The PDK used here is ASAP7 with modified .lib files: the timing, capacitance and power values were changed, while the .lef, .gds and wire RC files are unchanged. All results below are for the modified .lib, and differ from what the original PDK gives.

`config.mk`:
```
export PLATFORM = asap7
export DESIGN_NAME = hazard_scoreboard
export DESIGN_NICKNAME = d
export VERILOG_FILES = /design/src/rtl/hazard_scoreboard.sv
export SDC_FILE = /design/constraint.sdc
export NUM_CORES = 1
export LEC_CHECK = 0
export BC_NLDM_LIB_FILES = /design/modified/asap7sc7p5t_AO_RVT_FF_nldm_211120.lib /design/modified/asap7sc7p5t_INVBUF_RVT_FF_nldm_220122.lib /design/modified/asap7sc7p5t_OA_RVT_FF_nldm_211120.lib /design/modified/asap7sc7p5t_SIMPLE_RVT_FF_nldm_211120.lib /design/modified/asap7sc7p5t_SEQ_RVT_FF_nldm_220123.lib
export BUFFER_PORTS_ARGS = -buffer_cell BUFx2_ASAP7_75t_R
export CORE_AREA = 1.5 1.5 9.1 9.3
export CORNER = BC
export CTS_CLUSTER_SIZE = 8
export DETAILED_ROUTE_END_ITERATION = 12
export DIE_AREA = 0 0 10.6 10.8
export GPL_TIMING_DRIVEN = 0
export PLACE_DENSITY = 0.79
export SLEW_MARGIN = 20
export SYNTH_ARGS = -nofsm -noshare
export SYNTH_HDL_FRONTEND = slang
export SYNTH_SLANG_ARGS = --single-unit
```
`constraint.sdc`:
```
# times in ps, capacitances in fF
create_clock -name clk -period 400 [get_ports clk]
set_input_delay 40 -clock clk [delete_from_list [all_inputs] [get_ports clk]]
set_output_delay 40 -clock clk [all_outputs]
set_load 2 [all_outputs]
```
`src/rtl/hazard_scoreboard.sv`:
```
// hazard_scoreboard: tracks one outstanding multi-cycle op and stalls ID on RAW/WAW/structural hazards
module hazard_scoreboard (
    input  logic        clk,
    input  logic        rst_n,
    input  logic        issue_valid,
    input  logic        issue_mc,
    input  logic [4:0]  issue_rd,
    input  logic        issue_fp,
    input  logic [4:0]  rs1_id,
    input  logic [4:0]  rs2_id,
    input  logic [1:0]  rs_used,
    input  logic [1:0]  float_read,
    input  logic        mc_done,
    input  logic        cnt_clr,
    output logic        id_stall,
    output logic        pc_stall,
    output logic        pipe_hold,
    output logic        wb_sel_mc,
    output logic [4:0]  wb_rd,
    output logic        wb_fp,
    output logic        busy,
    output logic [15:0] stall_cnt
);
    typedef enum logic [1:0] {IDLE, BUSY, WB} state_t;
    state_t     state;
    logic       pend_v;
    logic [4:0] pend_rd;
    logic       pend_fp;
    logic       raw;
    logic       waw;
    logic       str_haz;
    logic       stall;
    // hazard detection against the single pending destination
    always_comb begin
        raw     = pend_v && ((rs_used[1] && rs1_id == pend_rd && float_read[1] == pend_fp) ||
                             (rs_used[0] && rs2_id == pend_rd && float_read[0] == pend_fp));
        waw     = issue_valid && pend_v && issue_rd == pend_rd && issue_fp == pend_fp;
        str_haz = issue_valid && issue_mc && state != IDLE;
        stall   = raw || waw || str_haz || state == WB;
    end
    assign id_stall = stall;
    assign pc_stall = stall;
    assign wb_rd    = pend_rd;
    assign wb_fp    = pend_fp;
    // issue / wait / writeback sequencing; integer x0 is never marked pending
    always_ff @(posedge clk or negedge rst_n) begin
        if (!rst_n) begin
            state     <= IDLE;
            pend_v    <= 1'b0;
            pend_rd   <= 5'd0;
            pend_fp   <= 1'b0;
            wb_sel_mc <= 1'b0;
            pipe_hold <= 1'b0;
            busy      <= 1'b0;
        end else begin
            case (state)
                IDLE: if (issue_valid && issue_mc && !stall) begin
                    pend_rd <= issue_rd;
                    pend_fp <= issue_fp;
                    pend_v  <= (issue_rd != 5'd0) || issue_fp;
                    busy    <= 1'b1;
                    state   <= BUSY;
                end
                BUSY: if (mc_done) begin
                    wb_sel_mc <= 1'b1;
                    pipe_hold <= 1'b1;
                    state     <= WB;
                end
                WB: begin
                    pend_v    <= 1'b0;
                    wb_sel_mc <= 1'b0;
                    pipe_hold <= 1'b0;
                    busy      <= 1'b0;
                    state     <= IDLE;
                end
                default: state <= IDLE;
            endcase
        end
    end
    // saturating stall-cycle counter, clear wins over increment
    always_ff @(posedge clk or negedge rst_n) begin
        if (!rst_n) stall_cnt <= 16'd0;
        else stall_cnt <= cnt_clr ? 16'd0 : (stall && stall_cnt != 16'hFFFF) ? stall_cnt + 16'd1 : stall_cnt;
    end
endmodule

```
`asap7_excerpts/config.mk`:
```
# From asap7/config.mk (excerpt)
# A value set with ?= is a default, which the design's own settings replace.
export DONT_USE_CELLS          = *x1p*_ASAP7* *xp*_ASAP7*
export DONT_USE_CELLS          += SDF* ICG*
export IO_PLACER_H             ?= M4
export IO_PLACER_V             ?= M5
export PLACE_DENSITY ?= 0.60
export MIN_ROUTING_LAYER       ?= M2
export MIN_CLK_ROUTING_LAYER   ?= M4
export MAX_ROUTING_LAYER       ?= M7
```
`asap7_excerpts/tech.lef`:
```
# From asap7/lef/asap7_tech_1x_201209.lef (excerpt)
LAYER M1
  TYPE ROUTING ;
  DIRECTION VERTICAL ;
  PITCH 0.036 ;
  WIDTH 0.018 ;
END M1
LAYER M2
  TYPE ROUTING ;
  DIRECTION HORIZONTAL ;
  WIDTH 0.018 ;
  PITCH 0.045 0.036 ;
END M2
LAYER M3
  TYPE ROUTING ;
  DIRECTION VERTICAL ;
  PITCH 0.036 ;
  WIDTH 0.018 ;
END M3
LAYER M4
  TYPE ROUTING ;
  DIRECTION HORIZONTAL ;
  PITCH 0.048 ;
  WIDTH 0.024 ;
END M4
LAYER M5
  TYPE ROUTING ;
  DIRECTION VERTICAL ;
  PITCH 0.048 ;
  WIDTH 0.024 ;
END M5
LAYER M6
  TYPE ROUTING ;
  DIRECTION HORIZONTAL ;
  PITCH 0.064 ;
  WIDTH 0.032 ;
END M6
LAYER M7
  TYPE ROUTING ;
  DIRECTION VERTICAL ;
  PITCH 0.064 ;
  WIDTH 0.032 ;
  TYPE ROUTING ;
  DIRECTION VERTICAL ;
END M7
# From asap7/lef/asap7sc7p5t_28_R_1x_220121a.lef (excerpt)
SITE asap7sc7p5t
  CLASS CORE ;
  SIZE 0.054 BY 0.270 ;
END asap7sc7p5t
```
`asap7_excerpts/setRC.tcl`:
```
# From asap7/setRC.tcl (excerpt)
# kohm/um and fF/um, for estimates until the routed wires are extracted.
set_layer_rc -layer M2 -resistance 4.62311E-02 -capacitance 1.84542E-01
set_layer_rc -layer M3 -resistance 3.63251E-02 -capacitance 1.53955E-01
set_layer_rc -layer M4 -resistance 2.03083E-02 -capacitance 1.89434E-01
set_layer_rc -layer M5 -resistance 1.93005E-02 -capacitance 1.71593E-01
set_layer_rc -layer M6 -resistance 1.18619E-02 -capacitance 1.76146E-01
set_layer_rc -layer M7 -resistance 1.25311E-02 -capacitance 1.47030E-01
set_wire_rc -signal -resistance 3.23151E-02 -capacitance 1.73323E-01
set_wire_rc -clock -resistance 5.13971E-02 -capacitance 1.44549E-01
```
`asap7_excerpts/modified/cells.lib`:
```
/* modified .lib (not the original values) */
/* An excerpt, not the whole library; the values are the modified ones that the flow read. Cells:
   for some kinds of gate, the type with the most instances after synthesis (run 1). Some cells of
   the worst setup path after synthesis (run 1) are included. Some of that path's arcs have their
   delay table, with only the index points near the path's slews and loads. Where several tables fit
   an arc's edges, the slowest sets its delay; tables that set no delay on this path are left out.
   The other tables are samples, cut to their first index points. All files have the units and
   conditions of the first. Everything else is left out. */
/* /design/modified/asap7sc7p5t_AO_RVT_FF_nldm_211120.lib (modified) */
library (asap7sc7p5t_AO_RVT_FF_nldm_211120) {
  delay_model : table_lookup;
  capacitive_load_unit (1,ff);
  leakage_power_unit : "1pW";
  time_unit : "1ps";
  voltage_unit : "1V";
  nom_voltage : 0.77;
  lu_table_template (delay_template_7x7_x1) {
    variable_1 : input_net_transition;
    variable_2 : total_output_net_capacitance;
  }
  cell (AO21x1_ASAP7_75t_R) {
    area : 0.08748;
    leakage_power () {
      value : 41.8277;
    }
    pin (Y) {
      direction : output;
      function : "(A1 * A2) + (B)";
    }
    pin (A1) {
      direction : input;
      capacitance : 0.471206;
    }
    pin (A2) {
      direction : input;
      capacitance : 0.481971;
    }
    pin (B) {
      direction : input;
      capacitance : 0.482192;
    }
  }
  cell (AO22x2_ASAP7_75t_R) {
    area : 0.1458;
    pin (Y) {
      direction : output;
      function : "(A1 * A2) + (B1 * B2)";
      timing () {
        related_pin : "A2";
        timing_sense : positive_unate;
        timing_type : combinational;
        when : "(A1 * !B1 * B2)";
        cell_fall (delay_template_7x7_x1) {
          index_1 ("10, 20");
          index_2 ("1.44, 2.88, 5.76");
          values ( \
            "23.9322, 26.9658, 31.9954", \
            "26.6688, 29.6915, 34.7005" \
          );
        }
      }
    }
    pin (A1) {
      direction : input;
      capacitance : 0.435255;
    }
    pin (A2) {
      direction : input;
      capacitance : 0.473057;
    }
    pin (B1) {
      direction : input;
      capacitance : 0.46313;
    }
    pin (B2) {
      direction : input;
      capacitance : 0.493062;
    }
  }
}
/* /design/modified/asap7sc7p5t_INVBUF_RVT_FF_nldm_220122.lib (modified) */
library (asap7sc7p5t_INVBUF_RVT_FF_nldm_211120) {
  lu_table_template (delay_template_7x7_x1) {
    variable_1 : input_net_transition;
    variable_2 : total_output_net_capacitance;
  }
  cell (BUFx2_ASAP7_75t_R) {
    area : 0.0729;
    leakage_power () {
      value : 38.2706;
    }
    pin (Y) {
      direction : output;
      function : "A";
    }
    pin (A) {
      direction : input;
      capacitance : 0.490486;
    }
  }
  cell (BUFx6f_ASAP7_75t_R) {
    area : 0.1458;
    pin (Y) {
      direction : output;
      function : "A";
      timing () {
        related_pin : "A";
        timing_sense : positive_unate;
        timing_type : combinational;
        cell_fall (delay_template_7x7_x1) {
          index_1 ("5, 10");
          index_2 ("2.88, 5.76, 11.52, 23.04");
          values ( \
            "11.5455, 13.1601, 15.8734, 20.6866", \
            "13.2314, 14.8343, 17.5676, 22.3711" \
          );
        }
      }
    }
    pin (A) {
      direction : input;
      capacitance : 1.13319;
    }
  }
  cell (INVx1_ASAP7_75t_R) {
    area : 0.04374;
    leakage_power () {
      value : 25.4406;
    }
    pin (Y) {
      direction : output;
      function : "!A";
      timing () {
        related_pin : "A";
        timing_sense : negative_unate;
        timing_type : combinational;
        cell_rise (delay_template_7x7_x1) {
          index_1 ("5, 10");
          index_2 ("0.72, 1.44, 2.88");
          values ( \
            "8.7517, 12.0794, 18.5956", \
            "11.2422, 14.9131, 21.3999" \
          );
        }
      }
    }
    pin (A) {
      direction : input;
      capacitance : 0.690553;
    }
  }
}
/* /design/modified/asap7sc7p5t_OA_RVT_FF_nldm_211120.lib (modified) */
library (asap7sc7p5t_OA_RVT_FF_nldm_211120) {
  lu_table_template (delay_template_7x7_x1) {
    variable_1 : input_net_transition;
    variable_2 : total_output_net_capacitance;
  }
  cell (OA21x2_ASAP7_75t_R) {
    area : 0.10206;
    leakage_power () {
      value : 55.6447;
    }
    pin (Y) {
      direction : output;
      function : "(A1 * B) + (A2 * B)";
      timing () {
        related_pin : "A1";
        timing_sense : positive_unate;
        timing_type : combinational;
        cell_rise (delay_template_7x7_x1) {
          index_1 ("5, 10");
          index_2 ("1.44, 2.88, 5.76");
          values ( \
            "15.9379, 18.5166, 22.9338", \
            "17.4271, 20.0065, 24.4202" \
          );
        }
      }
    }
    pin (A1) {
      direction : input;
      capacitance : 0.451401;
    }
    pin (A2) {
      direction : input;
      capacitance : 0.473398;
    }
    pin (B) {
      direction : input;
      capacitance : 0.464514;
    }
  }
}
/* /design/modified/asap7sc7p5t_SIMPLE_RVT_FF_nldm_211120.lib (modified) */
library (asap7sc7p5t_SIMPLE_RVT_FF_nldm_250407) {
  lu_table_template (delay_template_7x7) {
    variable_1 : input_net_transition;
    variable_2 : total_output_net_capacitance;
  }
  power_lut_template (power_template_7x7) {
    variable_1 : input_transition_time;
    variable_2 : total_output_net_capacitance;
  }
  cell (AND3x1_ASAP7_75t_R) {
    area : 0.08748;
    cell_leakage_power : 40.6238;
    leakage_power () {
      value : 40.6238;
    }
    pin (Y) {
      direction : output;
      function : "(A * B * C)";
    }
    pin (A) {
      direction : input;
      capacitance : 0.561857;
    }
    pin (B) {
      direction : input;
      capacitance : 0.526704;
    }
    pin (C) {
      direction : input;
      capacitance : 0.555059;
    }
  }
  cell (AND3x2_ASAP7_75t_R) {
    area : 0.10206;
    pin (Y) {
      direction : output;
      function : "(A * B * C)";
      timing () {
        related_pin : "B";
        timing_sense : positive_unate;
        timing_type : combinational;
        cell_rise (delay_template_7x7) {
          index_1 ("10, 20");
          index_2 ("1.44, 2.88");
          values ( \
            "27.6848, 31.4639", \
            "30.2662, 34.0445" \
          );
        }
      }
    }
    pin (A) {
      direction : input;
      capacitance : 0.562548;
    }
    pin (B) {
      direction : input;
      capacitance : 0.526608;
    }
    pin (C) {
      direction : input;
      capacitance : 0.555145;
    }
  }
  cell (NAND2x1_ASAP7_75t_R) {
    area : 0.08748;
    cell_leakage_power : 43.8137;
    leakage_power () {
      value : 43.8137;
    }
    pin (Y) {
      direction : output;
      function : "(!A) + (!B)";
      timing () {
        related_pin : "A";
        timing_sense : negative_unate;
        timing_type : combinational;
        cell_rise (delay_template_7x7) {
          index_1 ("10, 20");
          index_2 ("0.72, 1.44, 2.88");
          values ( \
            "9.58186, 11.6364, 15.6333", \
            "12.5402, 14.9847, 19.1393" \
          );
        }
      }
      internal_power () {
        related_pin : "B";
        rise_power (power_template_7x7) {
          index_1 ("5, 10");
          index_2 ("0.72, 1.44");
          values ( \
            "0.264172, 0.288825", \
            "0.24094, 0.26233" \
          );
        }
      }
    }
    pin (A) {
      direction : input;
      capacitance : 0.863184;
    }
    pin (B) {
      direction : input;
      capacitance : 0.86444;
    }
  }
  cell (NOR2x1_ASAP7_75t_R) {
    area : 0.08748;
    cell_leakage_power : 37.157;
    leakage_power () {
      value : 37.157;
    }
    pin (Y) {
      direction : output;
      function : "(!A * !B)";
      timing () {
        related_pin : "A";
        timing_sense : negative_unate;
        timing_type : combinational;
        cell_rise (delay_template_7x7) {
          index_1 ("5, 10");
          index_2 ("0.72, 1.44, 2.88");
          values ( \
            "9.26698, 11.8471, 16.8934", \
            "10.9315, 13.594, 18.6655" \
          );
        }
      }
    }
    pin (A) {
      direction : input;
      capacitance : 0.926024;
    }
    pin (B) {
      direction : input;
      capacitance : 0.938561;
    }
  }
  cell (OR2x2_ASAP7_75t_R) {
    area : 0.08748;
    cell_leakage_power : 50.1955;
    leakage_power () {
      value : 50.1955;
    }
    pin (Y) {
      direction : output;
      function : "(A) + (B)";
    }
    pin (A) {
      direction : input;
      capacitance : 0.459295;
    }
    pin (B) {
      direction : input;
      capacitance : 0.457634;
    }
  }
  cell (OR5x1_ASAP7_75t_R) {
    area : 0.11664;
    pin (Y) {
      direction : output;
      function : "(A) + (B) + (C) + (D) + (E)";
      timing () {
        related_pin : "A";
        timing_sense : positive_unate;
        timing_type : combinational;
        cell_fall (delay_template_7x7) {
          index_1 ("20, 40, 80, 160");
          index_2 ("0.72, 1.44, 2.88");
          values ( \
            "37.6788, 41.9096, 48.7454", \
            "44.3223, 48.6292, 55.4916", \
            "54.302, 58.483, 65.3926", \
            "69.3276, 73.7125, 80.706" \
          );
        }
      }
    }
    pin (A) {
      direction : input;
      capacitance : 0.453872;
    }
    pin (B) {
      direction : input;
      capacitance : 0.417982;
    }
    pin (C) {
      direction : input;
      capacitance : 0.416379;
    }
    pin (D) {
      direction : input;
      capacitance : 0.416704;
    }
    pin (E) {
      direction : input;
      capacitance : 0.449319;
    }
  }
  cell (TIEHIx1_ASAP7_75t_R) {
    area : 0.04374;
    cell_leakage_power : 0.492962;
    leakage_power () {
      value : 0.492962;
    }
    pin (H) {
      direction : output;
      function : "1";
    }
  }
  cell (XOR2x2_ASAP7_75t_R) {
    area : 0.16038;
    cell_leakage_power : 75.7056;
    leakage_power () {
      value : 75.7056;
    }
    pin (Y) {
      direction : output;
      function : "(A * !B) + (!A * B)";
      timing () {
        related_pin : "A";
        timing_sense : non_unate;
        timing_type : combinational;
        cell_rise (delay_template_7x7) {
          index_1 ("5, 10, 20");
          index_2 ("1.44, 2.88");
          values ( \
            "30.2775, 33.666", \
            "32.2007, 35.5947", \
            "35.5456, 38.9424" \
          );
        }
      }
      internal_power () {
        related_pin : "B";
        rise_power (power_template_7x7) {
          index_1 ("5, 10, 20");
          index_2 ("1.44, 2.88");
          values ( \
            "2.10032, 2.12226", \
            "2.08043, 2.1068", \
            "2.06917, 2.0939" \
          );
        }
      }
    }
    pin (A) {
      direction : input;
      capacitance : 0.926118;
    }
    pin (B) {
      direction : input;
      capacitance : 1.00602;
    }
  }
}
/* /design/modified/asap7sc7p5t_SEQ_RVT_FF_nldm_220123.lib (modified) */
library (asap7sc7p5t_SEQ_RVT_FF_nldm_220123) {
  lu_table_template (delay_template_7x7) {
    variable_1 : input_net_transition;
    variable_2 : total_output_net_capacitance;
  }
  power_lut_template (passive_power_template_7x1) {
    variable_1 : input_transition_time;
  }
  cell (DFFASRHQNx1_ASAP7_75t_R) {
    area : 0.37908;
    leakage_power () {
      value : 80.0818;
    }
    pin (QN) {
      direction : output;
      function : "IQN";
      timing () {
        related_pin : "CLK";
        timing_sense : non_unate;
        timing_type : rising_edge;
        cell_fall (delay_template_7x7) {
          index_1 ("5, 10");
          index_2 ("2.88, 5.76, 11.52");
          values ( \
            "69.1998, 83.4571, 106.45", \
            "71.4759, 85.7289, 108.721" \
          );
        }
      }
    }
    pin (CLK) {
      direction : input;
      capacitance : 0.39749;
      internal_power () {
        when : "(!D * !RESETN * !SETN * !QN)";
        rise_power (passive_power_template_7x1) {
          index_1 ("5, 10, 20");
          values ( \
            "0.351225, 0.346143, 0.341221" \
          );
        }
      }
    }
    pin (D) {
      direction : input;
      capacitance : 0.492509;
    }
    pin (RESETN) {
      direction : input;
      capacitance : 0.634298;
    }
    pin (SETN) {
      direction : input;
      capacitance : 0.919923;
    }
    ff (IQN,IQNN) {
      clear : "!SETN";
      clocked_on : "CLK";
      next_state : "!D";
      preset : "!RESETN";
    }
  }
}
```
(results with the modified .lib)
# Use of the excerpt's cells after synthesis (run 1)
# synth_cell_usage
cell	n	total_area_um2
INVx1	32	1.400
DFFASRHQNx1	27	10.235
NAND2x1	22	1.925
XOR2x2	16	2.566
AO21x1	16	1.400
AND3x1	9	0.787
BUFx2	8	0.583
AND3x2	7	0.714
NOR2x1	7	0.612
OA21x2	6	0.612
OR2x2	4	0.350
BUFx6f	3	0.437
OR5x1	2	0.233
AO22x2	1	0.146
TIEHIx1	1	0.044
types not in the excerpt (17)	28	3.251
all cells	189	25.296

# Slew, load and delay along the worst setup path after synthesis (run 1)
# OpenSTA, ideal clock, no wires.
# synth_path_start
path_kind	register to register
launch_clock_arrival_ps	0.0
# synth_path_arcs
cell	arc	edges	input_transition_ps	fanout	output_load_fF	cell_delay_ps	t_out_ps
DFFASRHQNx1	CLK->QN	rise->fall	0.0	4	3.08	67.9	67.9
OR5x1	A->Y	fall->fall	41.1	4	2.56	54.2	122.1
OR5x1	D->Y	fall->fall	28.4	5	3.77	60.8	183.0
OR3x1	B->Y	fall->fall	36.1	1	0.47	32.5	215.4
AO22x2	A2->Y	fall->fall	10.6	1	1.13	23.4	238.9
BUFx6f	A->Y	fall->fall	9.3	9	6.42	14.9	253.8
BUFx6f	A->Y	fall->fall	8.8	10	8.53	15.7	269.5
NAND2x1	A->Y	fall->rise	10.5	1	0.53	9.2	278.7
AND3x2	B->Y	rise->rise	10.8	1	0.49	25.4	304.1
# synth_capture
t_arrival_ps	304.1
required_ps	377.8
setup_slack_ps	73.7

(results with the modified .lib)
==> results of run 1 <==
power by group through the flow:
stage,clock (W),combinational (W),sequential [W]
2_1_floorplan,0,0.000106,0.000100
4_1_cts,0.0000390,0.000133,0.0000993
6_report,0.0000386,0.000132,0.0000990
3_3_place_gp,0,0.000132,0.000102
5_1_grt,0.0000417,0.000138,0.0000998
3_5_place_dp,0,0.000133,0.000102
placed cells by master (no fill, tap or decap), drive strengths merged:
| cell type | count |
|---|---|
| BUF | 69 |
| INV | 32 |
| DFFASRHQN | 27 |
| TIEHI | 27 |
| NAND2 | 22 |
| XOR2 | 16 |
| AO21 | 16 |
| AND3 | 16 |
| NOR2 | 7 |
| AND2 | 6 |
| OA21 | 6 |
| OR2 | 4 |
| AND4 | 4 |
| OR4 | 3 |
| OR3 | 3 |
| AND5 | 2 |
| OR5 | 2 |
| AO22 | 2 |
| AO221 | 1 |
| AO211 | 1 |
| AOI21 | 1 |
| OAI21 | 1 |
| AO32 | 1 |
| OA31 | 1 |
| OA211 | 1 |
| XNOR2 | 1 |
repair_timing:
item	in CTS	in global routing
endpoints found under the hold margin	27	0
hold buffers	1	0
resized for setup	0	0
cell families (layout without fill, tap and decap cells):
kind of cell / after synthesis / after routing / synth area share
flops: 27 / 27 / 0.405
buf+inv: 44 / 101 / 0.0991
xor+xnor: 17 / 17 / 0.108
compound gates: 31 / 31 / 0.133
simple gates: 69 / 69 / 0.254
other cells: 1 / 27 / 0.00173
area by class of cell:
class / count / area share
buffer: 12 / 0.0344
clock buffer: 4 / 0.00905
inverter: 32 / 0.0434
multi-input combinational: 117 / 0.388
sequential: 27 / 0.318
tap: 56 / 0.0507
tie: 27 / 0.0367
timing repair buffer: 53 / 0.120
metrics by stage:
| stage | power [W] | instances | area (um2) | hold slack (ps) | util |
|---|---|---|---|---|---|
| after detailed placement | 0.000234 | 323 | 31.9 | 40.5 | 0.557 |
| after CTS | 0.000271 | 328 | 32.2 | 7.97 | 0.564 |
| final | 0.000270 | 328 | 32.2 | 6.23 | 0.564 |
| after floorplan | 0.000206 | 215 | 26.4 | 15.0 | - |
| after global routing | 0.000279 | 328 | 32.2 | 6.77 | 0.564 |
| after global placement | 0.000233 | 323 | 31.9 | 40.0 | 0.557 |
flip-flops by register name, indices dropped and copies added (netlist names):
signal	flops
busy	1
stall_cnt	16
wb_fp	1
state	2
wb_sel_mc	1
pend_v	1
wb_rd	5
per-layer routing:
metal	vias up	track usage	wire length (um)
M1	745	-	-
M2	1010	0.115	185
M3	110	0.103	227
M4	42	0.0113	31
M5	0	0.0396	52
M6	0	0	0
M7	-	0	0
worst reg2reg max path: stages, from the launching register on:
cell	delay, ps
DFFASRHQNx1	82
OR5x1	59
OR5x1	63
OR3x1	34
AO22x2	24
BUFx6f	15
BUFx6f	17
NAND2x1	13
AND3x2	26
worst max-delay path by stage:
stage                    endpoint  slack, ps
global route         stall_cnt[7]         43
CTS                 stall_cnt[12]         53
detailed placement   stall_cnt[7]         57
global placement     stall_cnt[7]         58
floorplan           stall_cnt[12]         74
finish               stall_cnt[9]         52
==> results.yml, run 1 <==
outcome:
  status: "finished clean"
placed_design:
  dpl.hpwl_um: 408
  routabilityCongestion: 0.509
  dp_worst_setup_slack_ps: 57.4
  port_buffers: 52
floorplan:
  die_w_um: 10.6
  start_util: 0.443
  design.die.area_um2: 114
  io_pins: 53
  die_height_um: 10.8
  core_area_um2: 57.2
  row_count: 28
routing:
  avgRoutedWirePerCell_um: 1.52
  dr.pass1.iters: 2
  route.final.wire_length_um: 497
  drt-initial-drc-count: 30
  drc: 0
  vias: 1907
  ant_nets: 0
  via_per_inst: 5.81
timing:
  hold_viol: 0
  tns_ps: 0
  max_clock_freq_ghz: 2.87
  maxSlewHeadroom: 0.776
  rsz0062_at_grt: "no"
  worstMarginPinSlew_ps: 71.8
  finalMaxSlewViolations: 0
  fin_crit_ps: 348
  post-route-period-util: 0.871
  setup_viol: 0
  setup_slack_ps: 51.5
  skew_ps: 3.11
setup_path:
  cp-start-kind: "flop"
  rr_endpoint: "stall_cnt[9]"
  critPathLaunch: "stall_cnt[0]"
  crit_arrival_ps: 368
  path_depth: 8
  rrSetupSlack_ps: 52
  r2r_start: "stall_cnt[0]"
  path_buf_inv: 2
  end_kind: "flop"
  slowest_delay_ps: 82
  cpMaxStageDelayCell: "DFFASRHQNx1"
  crit_required_ps: 420
  critPathKind: "reg2reg"
  worstPathMaxFanout: 10
  r2r_cells: 8
  path_cells: "OR5x1 > OR5x1 > OR3x1 > AO22x2 > BUFx6f > BUFx6f > NAND2x1 > AND3x2"
  cpLargestDelayFamily: "simple AND/OR/NAND/NOR gates"
clock_tree:
  clock_sinks: 27
  clk_pin_slew_ps: 29
  cts_tree: "built"
  clockBufferDepth: 2
  ctsRootBufferMaster: "BUFx2"
  clock_latency_ps: 35
  cts_setup_buffers: 0
  cts_buffers: 3
  ctsHtreeMaxLevel: 1
pwr:
  vdd_ir_drop_max_uv: 1980
  power.net_switching_w: 0.0000798
  leakage_nw: 8.84
  p_per_area_mw_per_mm2: 8370
  comb_power_share: 0.490
  p_seq_frac: 0.367
  swShare: 0.296
  p_int_w: 0.000190
  p_clk_frac: 0.143
global_routing:
  grt_pass1_wl_um: 807
  gr-total-overflow: 0
  grtUsageTotal: 0.0546
  grt_pass1_vias: 1822
  grt_start_max_net_pins: 28
final_layout:
  drive_gt1_frac: 0.426
  nNetsFinal: 299
  area_growth_pct: 27.4
  regArea_um2: 10.2
  n_fill_cell: 324
  antenna_cells: 0
  multiInputGateArea_um2: 12.5
min_path:
  hold_path_class: "in2async"
yosys:
  synth_cell_type_count: 32
  avgSynthCellArea_um2: 0.134
  yosysTopAreaCell: "DFFASRHQNx1"
  synth_common_cells: "INVx1, DFFASRHQNx1, NAND2x1, AO21x1, XOR2x2"
  async_flop_share: 1.00
  synth_cells: 189
  synthFlopType: "DFFASRHQNx1"
  seq_area_frac_synth: 0.405
  synthTopCellsByArea: "DFFASRHQNx1, XOR2x2, NAND2x1"
  synth_most_common_cell: "INVx1"
  yosysWarnings: 1
  netlist_area_um2: 25.3
  ys_ff_latch: 27
  yosys.area.top_type_share: 0.405
job:
  cap_violations: 0
(Power assumes the default switching activity.)
==> inputs of run 2 (changes only) <==
--- a/config.mk
+++ b/config.mk
@@ -7,13 +7,13 @@
 export LEC_CHECK = 0
 export BC_NLDM_LIB_FILES = /design/modified/asap7sc7p5t_AO_RVT_FF_nldm_211120.lib /design/modified/asap7sc7p5t_INVBUF_RVT_FF_nldm_220122.lib /design/modified/asap7sc7p5t_OA_RVT_FF_nldm_211120.lib /design/modified/asap7sc7p5t_SIMPLE_RVT_FF_nldm_211120.lib /design/modified/asap7sc7p5t_SEQ_RVT_FF_nldm_220123.lib
 export BUFFER_PORTS_ARGS = -buffer_cell BUFx2_ASAP7_75t_R
-export CORE_AREA = 1.5 1.5 9.1 9.3
+export CORE_AREA = 1.5 1.5 11.7 11.9
 export CORNER = BC
 export CTS_CLUSTER_SIZE = 8
 export DETAILED_ROUTE_END_ITERATION = 12
-export DIE_AREA = 0 0 10.6 10.8
+export DIE_AREA = 0 0 13.2 13.4
 export GPL_TIMING_DRIVEN = 0
-export PLACE_DENSITY = 0.79
+export PLACE_DENSITY = 0.54
 export SLEW_MARGIN = 20
 export SYNTH_ARGS = -nofsm -noshare
 export SYNTH_HDL_FRONTEND = slang
(results with the modified .lib)
==> run 2 against run 1 <==
  * Final cell count grew 6.1%
  * Non-clock buffer count is the same
  * Clock power is essentially flat
  * Final area grew 1.8%
  * Critical path type unchanged
  * Sequential power is essentially flat
  * Critical path depth is the same
  * Register-to-register slack gained 3 ps
  * Wire length grew 10%
  * Hold slack lost 0.42 ps
  * Core utilization shrank 25 points
  * Combinational power is essentially flat
==> results.yml, run 2 (synthesized netlist as in run 1, its figures left out) <==
routing:
  route.final.wire_length_um: 549
  wl_m3_um: 260
  drc: 0
  dr.pass1.iters: 3
  via_per_inst: 5.38
  vias: 1872
  ant_nets: 0
  avgRoutedWirePerCell_um: 1.58
  wl_m2_um: 204
  drt-initial-drc-count: 45
  wl_m4_um: 24
setup_path:
  critPathKind: "reg2reg"
  crit_arrival_ps: 363
  worstPathMaxFanout: 10
  cp-start-kind: "flop"
  crit_required_ps: 417
  end_kind: "flop"
  r2r_cells: 8
floorplan:
  core_area_um2: 104
  die_w_um: 13.2
  die_height_um: 13.4
  io_pins: 53
  design.die.area_um2: 177
  row_count: 38
  start_util: 0.243
final_layout:
  largest_reg_flops: 16
  antenna_cells: 0
  top_register: "stall_cnt"
  nNetsFinal: 299
  final_util: 0.315
  drive_gt1_frac: 0.426
  final_cell_mix: "BUFx2, INVx1, DFFASRHQNx1, TIEHIx1, NAND2x1"
  area_growth_pct: 29.7
  layout_commonest_cell: "BUFx2"
placed_design:
  port_buffers: 52
  routabilityCongestion: 0.510
  dpl.hpwl_um: 453
global_routing:
  grt_pass1_wl_um: 898
  grtUsageTotal: 0.0384
  grt_start_max_net_pins: 28
  gr-total-overflow: 0
  grt_pass1_vias: 1879
timing:
  rsz0062_at_grt: "no"
  hold_viol: 0
  tns_ps: 0
  maxSlewHeadroom: 0.766
  setup_viol: 0
  skew_ps: 2.78
  finalMaxSlewViolations: 0
  max_clock_freq_ghz: 2.90
  worstMarginPinSlew_ps: 75.0
  post-route-period-util: 0.863
  fin_crit_ps: 345
clock_tree:
  cts_tree: "built"
  clk_pin_slew_ps: 27
  ctsHtreeMaxLevel: 1
  cts_buffers: 3
  post_cts_resized: 0
  clock_latency_ps: 35
  clock_sinks: 27
  ctsRootBufferMaster: "BUFx2"
  cts_setup_buffers: 0
  clockBufferDepth: 2
pwr:
  vdd_ir_drop_max_uv: 1640
  p_per_area_mw_per_mm2: 8230
  leakage_nw: 8.84
outcome:
  status: "finished clean"
job:
  cap_violations: 0
min_path:
  hold_path_class: "in2async"
run 2: cell counts in the layout (fill, tap and decap cells not counted):
Identical to the previous run, type by type.
run 2: worst paths after layout:
kind	start	end	slack, ps
setup / recovery	stall_cnt[0]	stall_cnt[12]	55
hold / removal	rst_n	stall_cnt[9]	6
setup reg to reg	stall_cnt[0]	stall_cnt[12]	55
hold reg to reg	busy	busy	56
max in group asynchronous	rst_n	stall_cnt[6]	371
min in group clk	mc_done	state[1]	11
run 2: through the flow:
stage | hold WS (ps) | worst slack [ps] | std cells | power [W] | cell area [um2]
after detailed placement | 40.6 | 57.6 | 343 | 0.000235 | 32.4
after CTS | 7.89 | 52.0 | 348 | 0.000273 | 32.8
final | 5.81 | 54.6 | 348 | 0.000270 | 32.8
after floorplan | 15.0 | 73.7 | 215 | 0.000206 | 26.4
after global placement | 41.3 | 55.8 | 343 | 0.000235 | 32.4
after global routing | 5.31 | 40.7 | 348 | 0.000282 | 32.8
run 2: layer usage:
| layer | GRT usage | up-vias | share of wire |
|---|---|---|---|
| M4 | 0.00728 | 46 | 0.044 |
| M1 | - | 745 | - |
| M2 | 0.0772 | 1000 | 0.37 |
| M5 | 0.0276 | 0 | 0.11 |
| M3 | 0.0759 | 81 | 0.47 |
| M6 | 0 | 0 | 0 |
| M7 | 0 | - | 0 |
run 2: where the power goes:
part           leakage (nW)   total, W  switching, W  internal (W)
sequential             1.23  0.0000991     0.0000103     0.0000888
clock                0.0765  0.0000385     0.0000255     0.0000130
combinational          7.54   0.000132     0.0000445     0.0000880
run 2: cell type report:
cell class / count / area, um2
fillers: 542 / 71.4
multi-input cells: 117 / 12.5
flip-flops and latches: 27 / 10.2
repair buffers: 53 / 3.86
well taps: 76 / 2.22
inverters: 32 / 1.40
tie cells: 27 / 1.18
plain buffers: 12 / 1.11
clock buffers: 4 / 0.292
run 2: what timing repair did:
action | in CTS | in global routing
endpoints found under the hold margin | 27 | 0
endpoints found under the setup margin | 0 | 0
hold buffers | 1 | 0
run 2: worst max-delay path, stage by stage (launching register included):
cell	delay (ps)
DFFASRHQNx1	81
OR5x1	57
OR5x1	63
OR3x1	34
AO22x2	24
BUFx6f	15
BUFx6f	16
NAND2x1	10
AND3x2	26
==> inputs of run 3 (changes only) <==
--- a/config.mk
+++ b/config.mk
@@ -7,13 +7,16 @@
 export LEC_CHECK = 0
 export BC_NLDM_LIB_FILES = /design/modified/asap7sc7p5t_AO_RVT_FF_nldm_211120.lib /design/modified/asap7sc7p5t_INVBUF_RVT_FF_nldm_220122.lib /design/modified/asap7sc7p5t_OA_RVT_FF_nldm_211120.lib /design/modified/asap7sc7p5t_SIMPLE_RVT_FF_nldm_211120.lib /design/modified/asap7sc7p5t_SEQ_RVT_FF_nldm_220123.lib
 export BUFFER_PORTS_ARGS = -buffer_cell BUFx2_ASAP7_75t_R
+export CELL_PAD_IN_SITES_DETAIL_PLACEMENT = 1
+export CELL_PAD_IN_SITES_GLOBAL_PLACEMENT = 1
 export CORE_AREA = 1.5 1.5 11.7 11.9
 export CORNER = BC
 export CTS_CLUSTER_SIZE = 8
 export DETAILED_ROUTE_END_ITERATION = 12
 export DIE_AREA = 0 0 13.2 13.4
 export GPL_TIMING_DRIVEN = 0
-export PLACE_DENSITY = 0.54
+export PLACE_DENSITY = 0.63
+export SKIP_CTS_REPAIR_TIMING = 1
 export SLEW_MARGIN = 20
 export SYNTH_ARGS = -nofsm -noshare
 export SYNTH_HDL_FRONTEND = slang
(results with the modified .lib)
==> run 3 against run 2 <==
  * Final cell count did not move
  * Maximum frequency decreased by 0.66%
  * Core utilization stayed put
==> results.yml, run 3 (synthesized netlist as in run 1, its figures left out) <==
outcome:
  status: "finished clean"
floorplan:
  die_w_um: 13.2
  start_util: 0.243
  row_count: 38
  core_area_um2: 104
  io_pins: 53
  design.die.area_um2: 177
  die_height_um: 13.4
timing:
  setup_slack_ps: 52.4
  skew_ps: 2.89
  post-route-period-util: 0.869
  max_clock_freq_ghz: 2.88
  rsz0062_at_grt: "no"
  hold_viol: 0
  finalMaxSlewViolations: 0
  fin_crit_ps: 348
  worstMarginPinSlew_ps: 75.6
  setup_viol: 0
  tns_ps: 0
  maxSlewHeadroom: 0.764
final_layout:
  layout_commonest_cell: "BUFx2"
  largest_reg_flops: 16
  multiInputGateArea_um2: 12.5
  fin_area_um2: 32.8
  antenna_cells: 0
  final_cell_mix: "BUFx2, INVx1, DFFASRHQNx1, TIEHIx1, NAND2x1"
  final_util: 0.315
  area_growth_pct: 29.7
  regArea_um2: 10.2
  top_register: "stall_cnt"
  nNetsFinal: 299
  drive_gt1_frac: 0.426
  n_fill_cell: 632
global_routing:
  m4_usage: 0.00883
  grt_pass1_wl_um: 917
  grt_pass1_vias: 1931
  m2_usage: 0.0798
  gr-total-overflow: 0
  grt_util_m3: 0.0776
  grt_start_max_net_pins: 28
  grt.busiest_layer: "M2"
  grtUsageTotal: 0.0400
placed_design:
  routabilityCongestion: 0.521
  dp_worst_setup_slack_ps: 56.8
  dpl.hpwl_um: 466
  placed_area_um2: 32.4
  port_buffers: 52
clock_tree:
  clock_latency_ps: 35
  clock_sinks: 27
  clockBufferDepth: 2
  ctsRootBufferMaster: "BUFx2"
  ctsHtreeMaxLevel: 1
  cts_buffers: 3
  clk_pin_slew_ps: 28
  cts_tree: "built"
routing:
  ant_nets: 0
  drc: 0
  dr.pass1.iters: 3
  drt-initial-drc-count: 41
  via_per_inst: 5.31
  avgRoutedWirePerCell_um: 1.61
  route.final.wire_length_um: 562
  vias: 1847
setup_path:
  cp-start-kind: "flop"
  rr_endpoint: "stall_cnt[12]"
  rrSetupSlack_ps: 52
  end_kind: "flop"
  cpMaxStageDelayCell: "DFFASRHQNx1"
  worstPathMaxFanout: 10
  path_cells: "OR5x1 > OR5x1 > OR3x1 > AO22x2 > BUFx6f > BUFx6f > NAND2x1 > AND3x2"
  critPathKind: "reg2reg"
  r2r_cells: 8
  crit_required_ps: 417
  slowest_delay_ps: 81
  r2r_start: "stall_cnt[0]"
  crit_arrival_ps: 365
pwr:
  p_per_area_mw_per_mm2: 8230
  vdd_ir_drop_max_uv: 1800
  leakage_nw: 8.84
job:
  cap_violations: 0
min_path:
  hold_path_class: "in2async"
## run 3: cell counts in the layout (fill, tap and decap cells not counted)
Identical to the previous run, type by type.
## run 3: how the worst max path moves through the flow
stage                       startpoint            end  slack (ps)  cells past startpoint
after floorplan           stall_cnt[0]  stall_cnt[12]          74                      8
after global placement    stall_cnt[0]   stall_cnt[7]          55                      8
after detailed placement  stall_cnt[0]   stall_cnt[7]          57                      8
after CTS                 stall_cnt[0]  stall_cnt[12]          51                      8
after global routing      stall_cnt[0]  stall_cnt[12]          38                      8
final                     stall_cnt[0]  stall_cnt[12]          52                      8
## run 3: report_power, final
part	switching, W	leakage [nW]	internal (W)
combinational	0.0000442	7.54	0.0000880
clock	0.0000256	0.0765	0.0000130
sequential	0.0000104	1.23	0.0000889
total	0.0000802	8.84	0.000190
## run 3: critical path, delay by kind of cell (launching register included)
| kind | cells | cell delay [ps] |
|---|---|---|
| AND/OR/NAND/NOR | 5 | 191 |
| flip-flops | 1 | 81 |
| buffers and inverters | 2 | 32 |
| AO/OA/AOI/OAI | 1 | 24 |
## run 3: area by class of cell
type	count	area share
plain buffers	12	0.0338
clock buffers	4	0.00889
inverters	32	0.0427
multi-input cells	117	0.381
flip-flops and latches	27	0.312
well taps	76	0.0676
tie cells	27	0.0360
repair buffers	53	0.118
## run 3: per-layer routing
metal	wire length, um	vias up
M1	-	745
M2	214	993
M3	263	63
M4	22	46
M5	61	0
M6	0	0
M7	0	-
## run 3: per-stage QoR
stage / cells / total power [W] / hold slack [ps]
floorplan: 215 / 0.000206 / 15.0
global placement: 343 / 0.000235 / 41.2
detailed placement: 343 / 0.000236 / 41.1
CTS: 347 / 0.000274 / -3.45
global route: 348 / 0.000282 / 6.77
finish: 348 / 0.000270 / 6.06
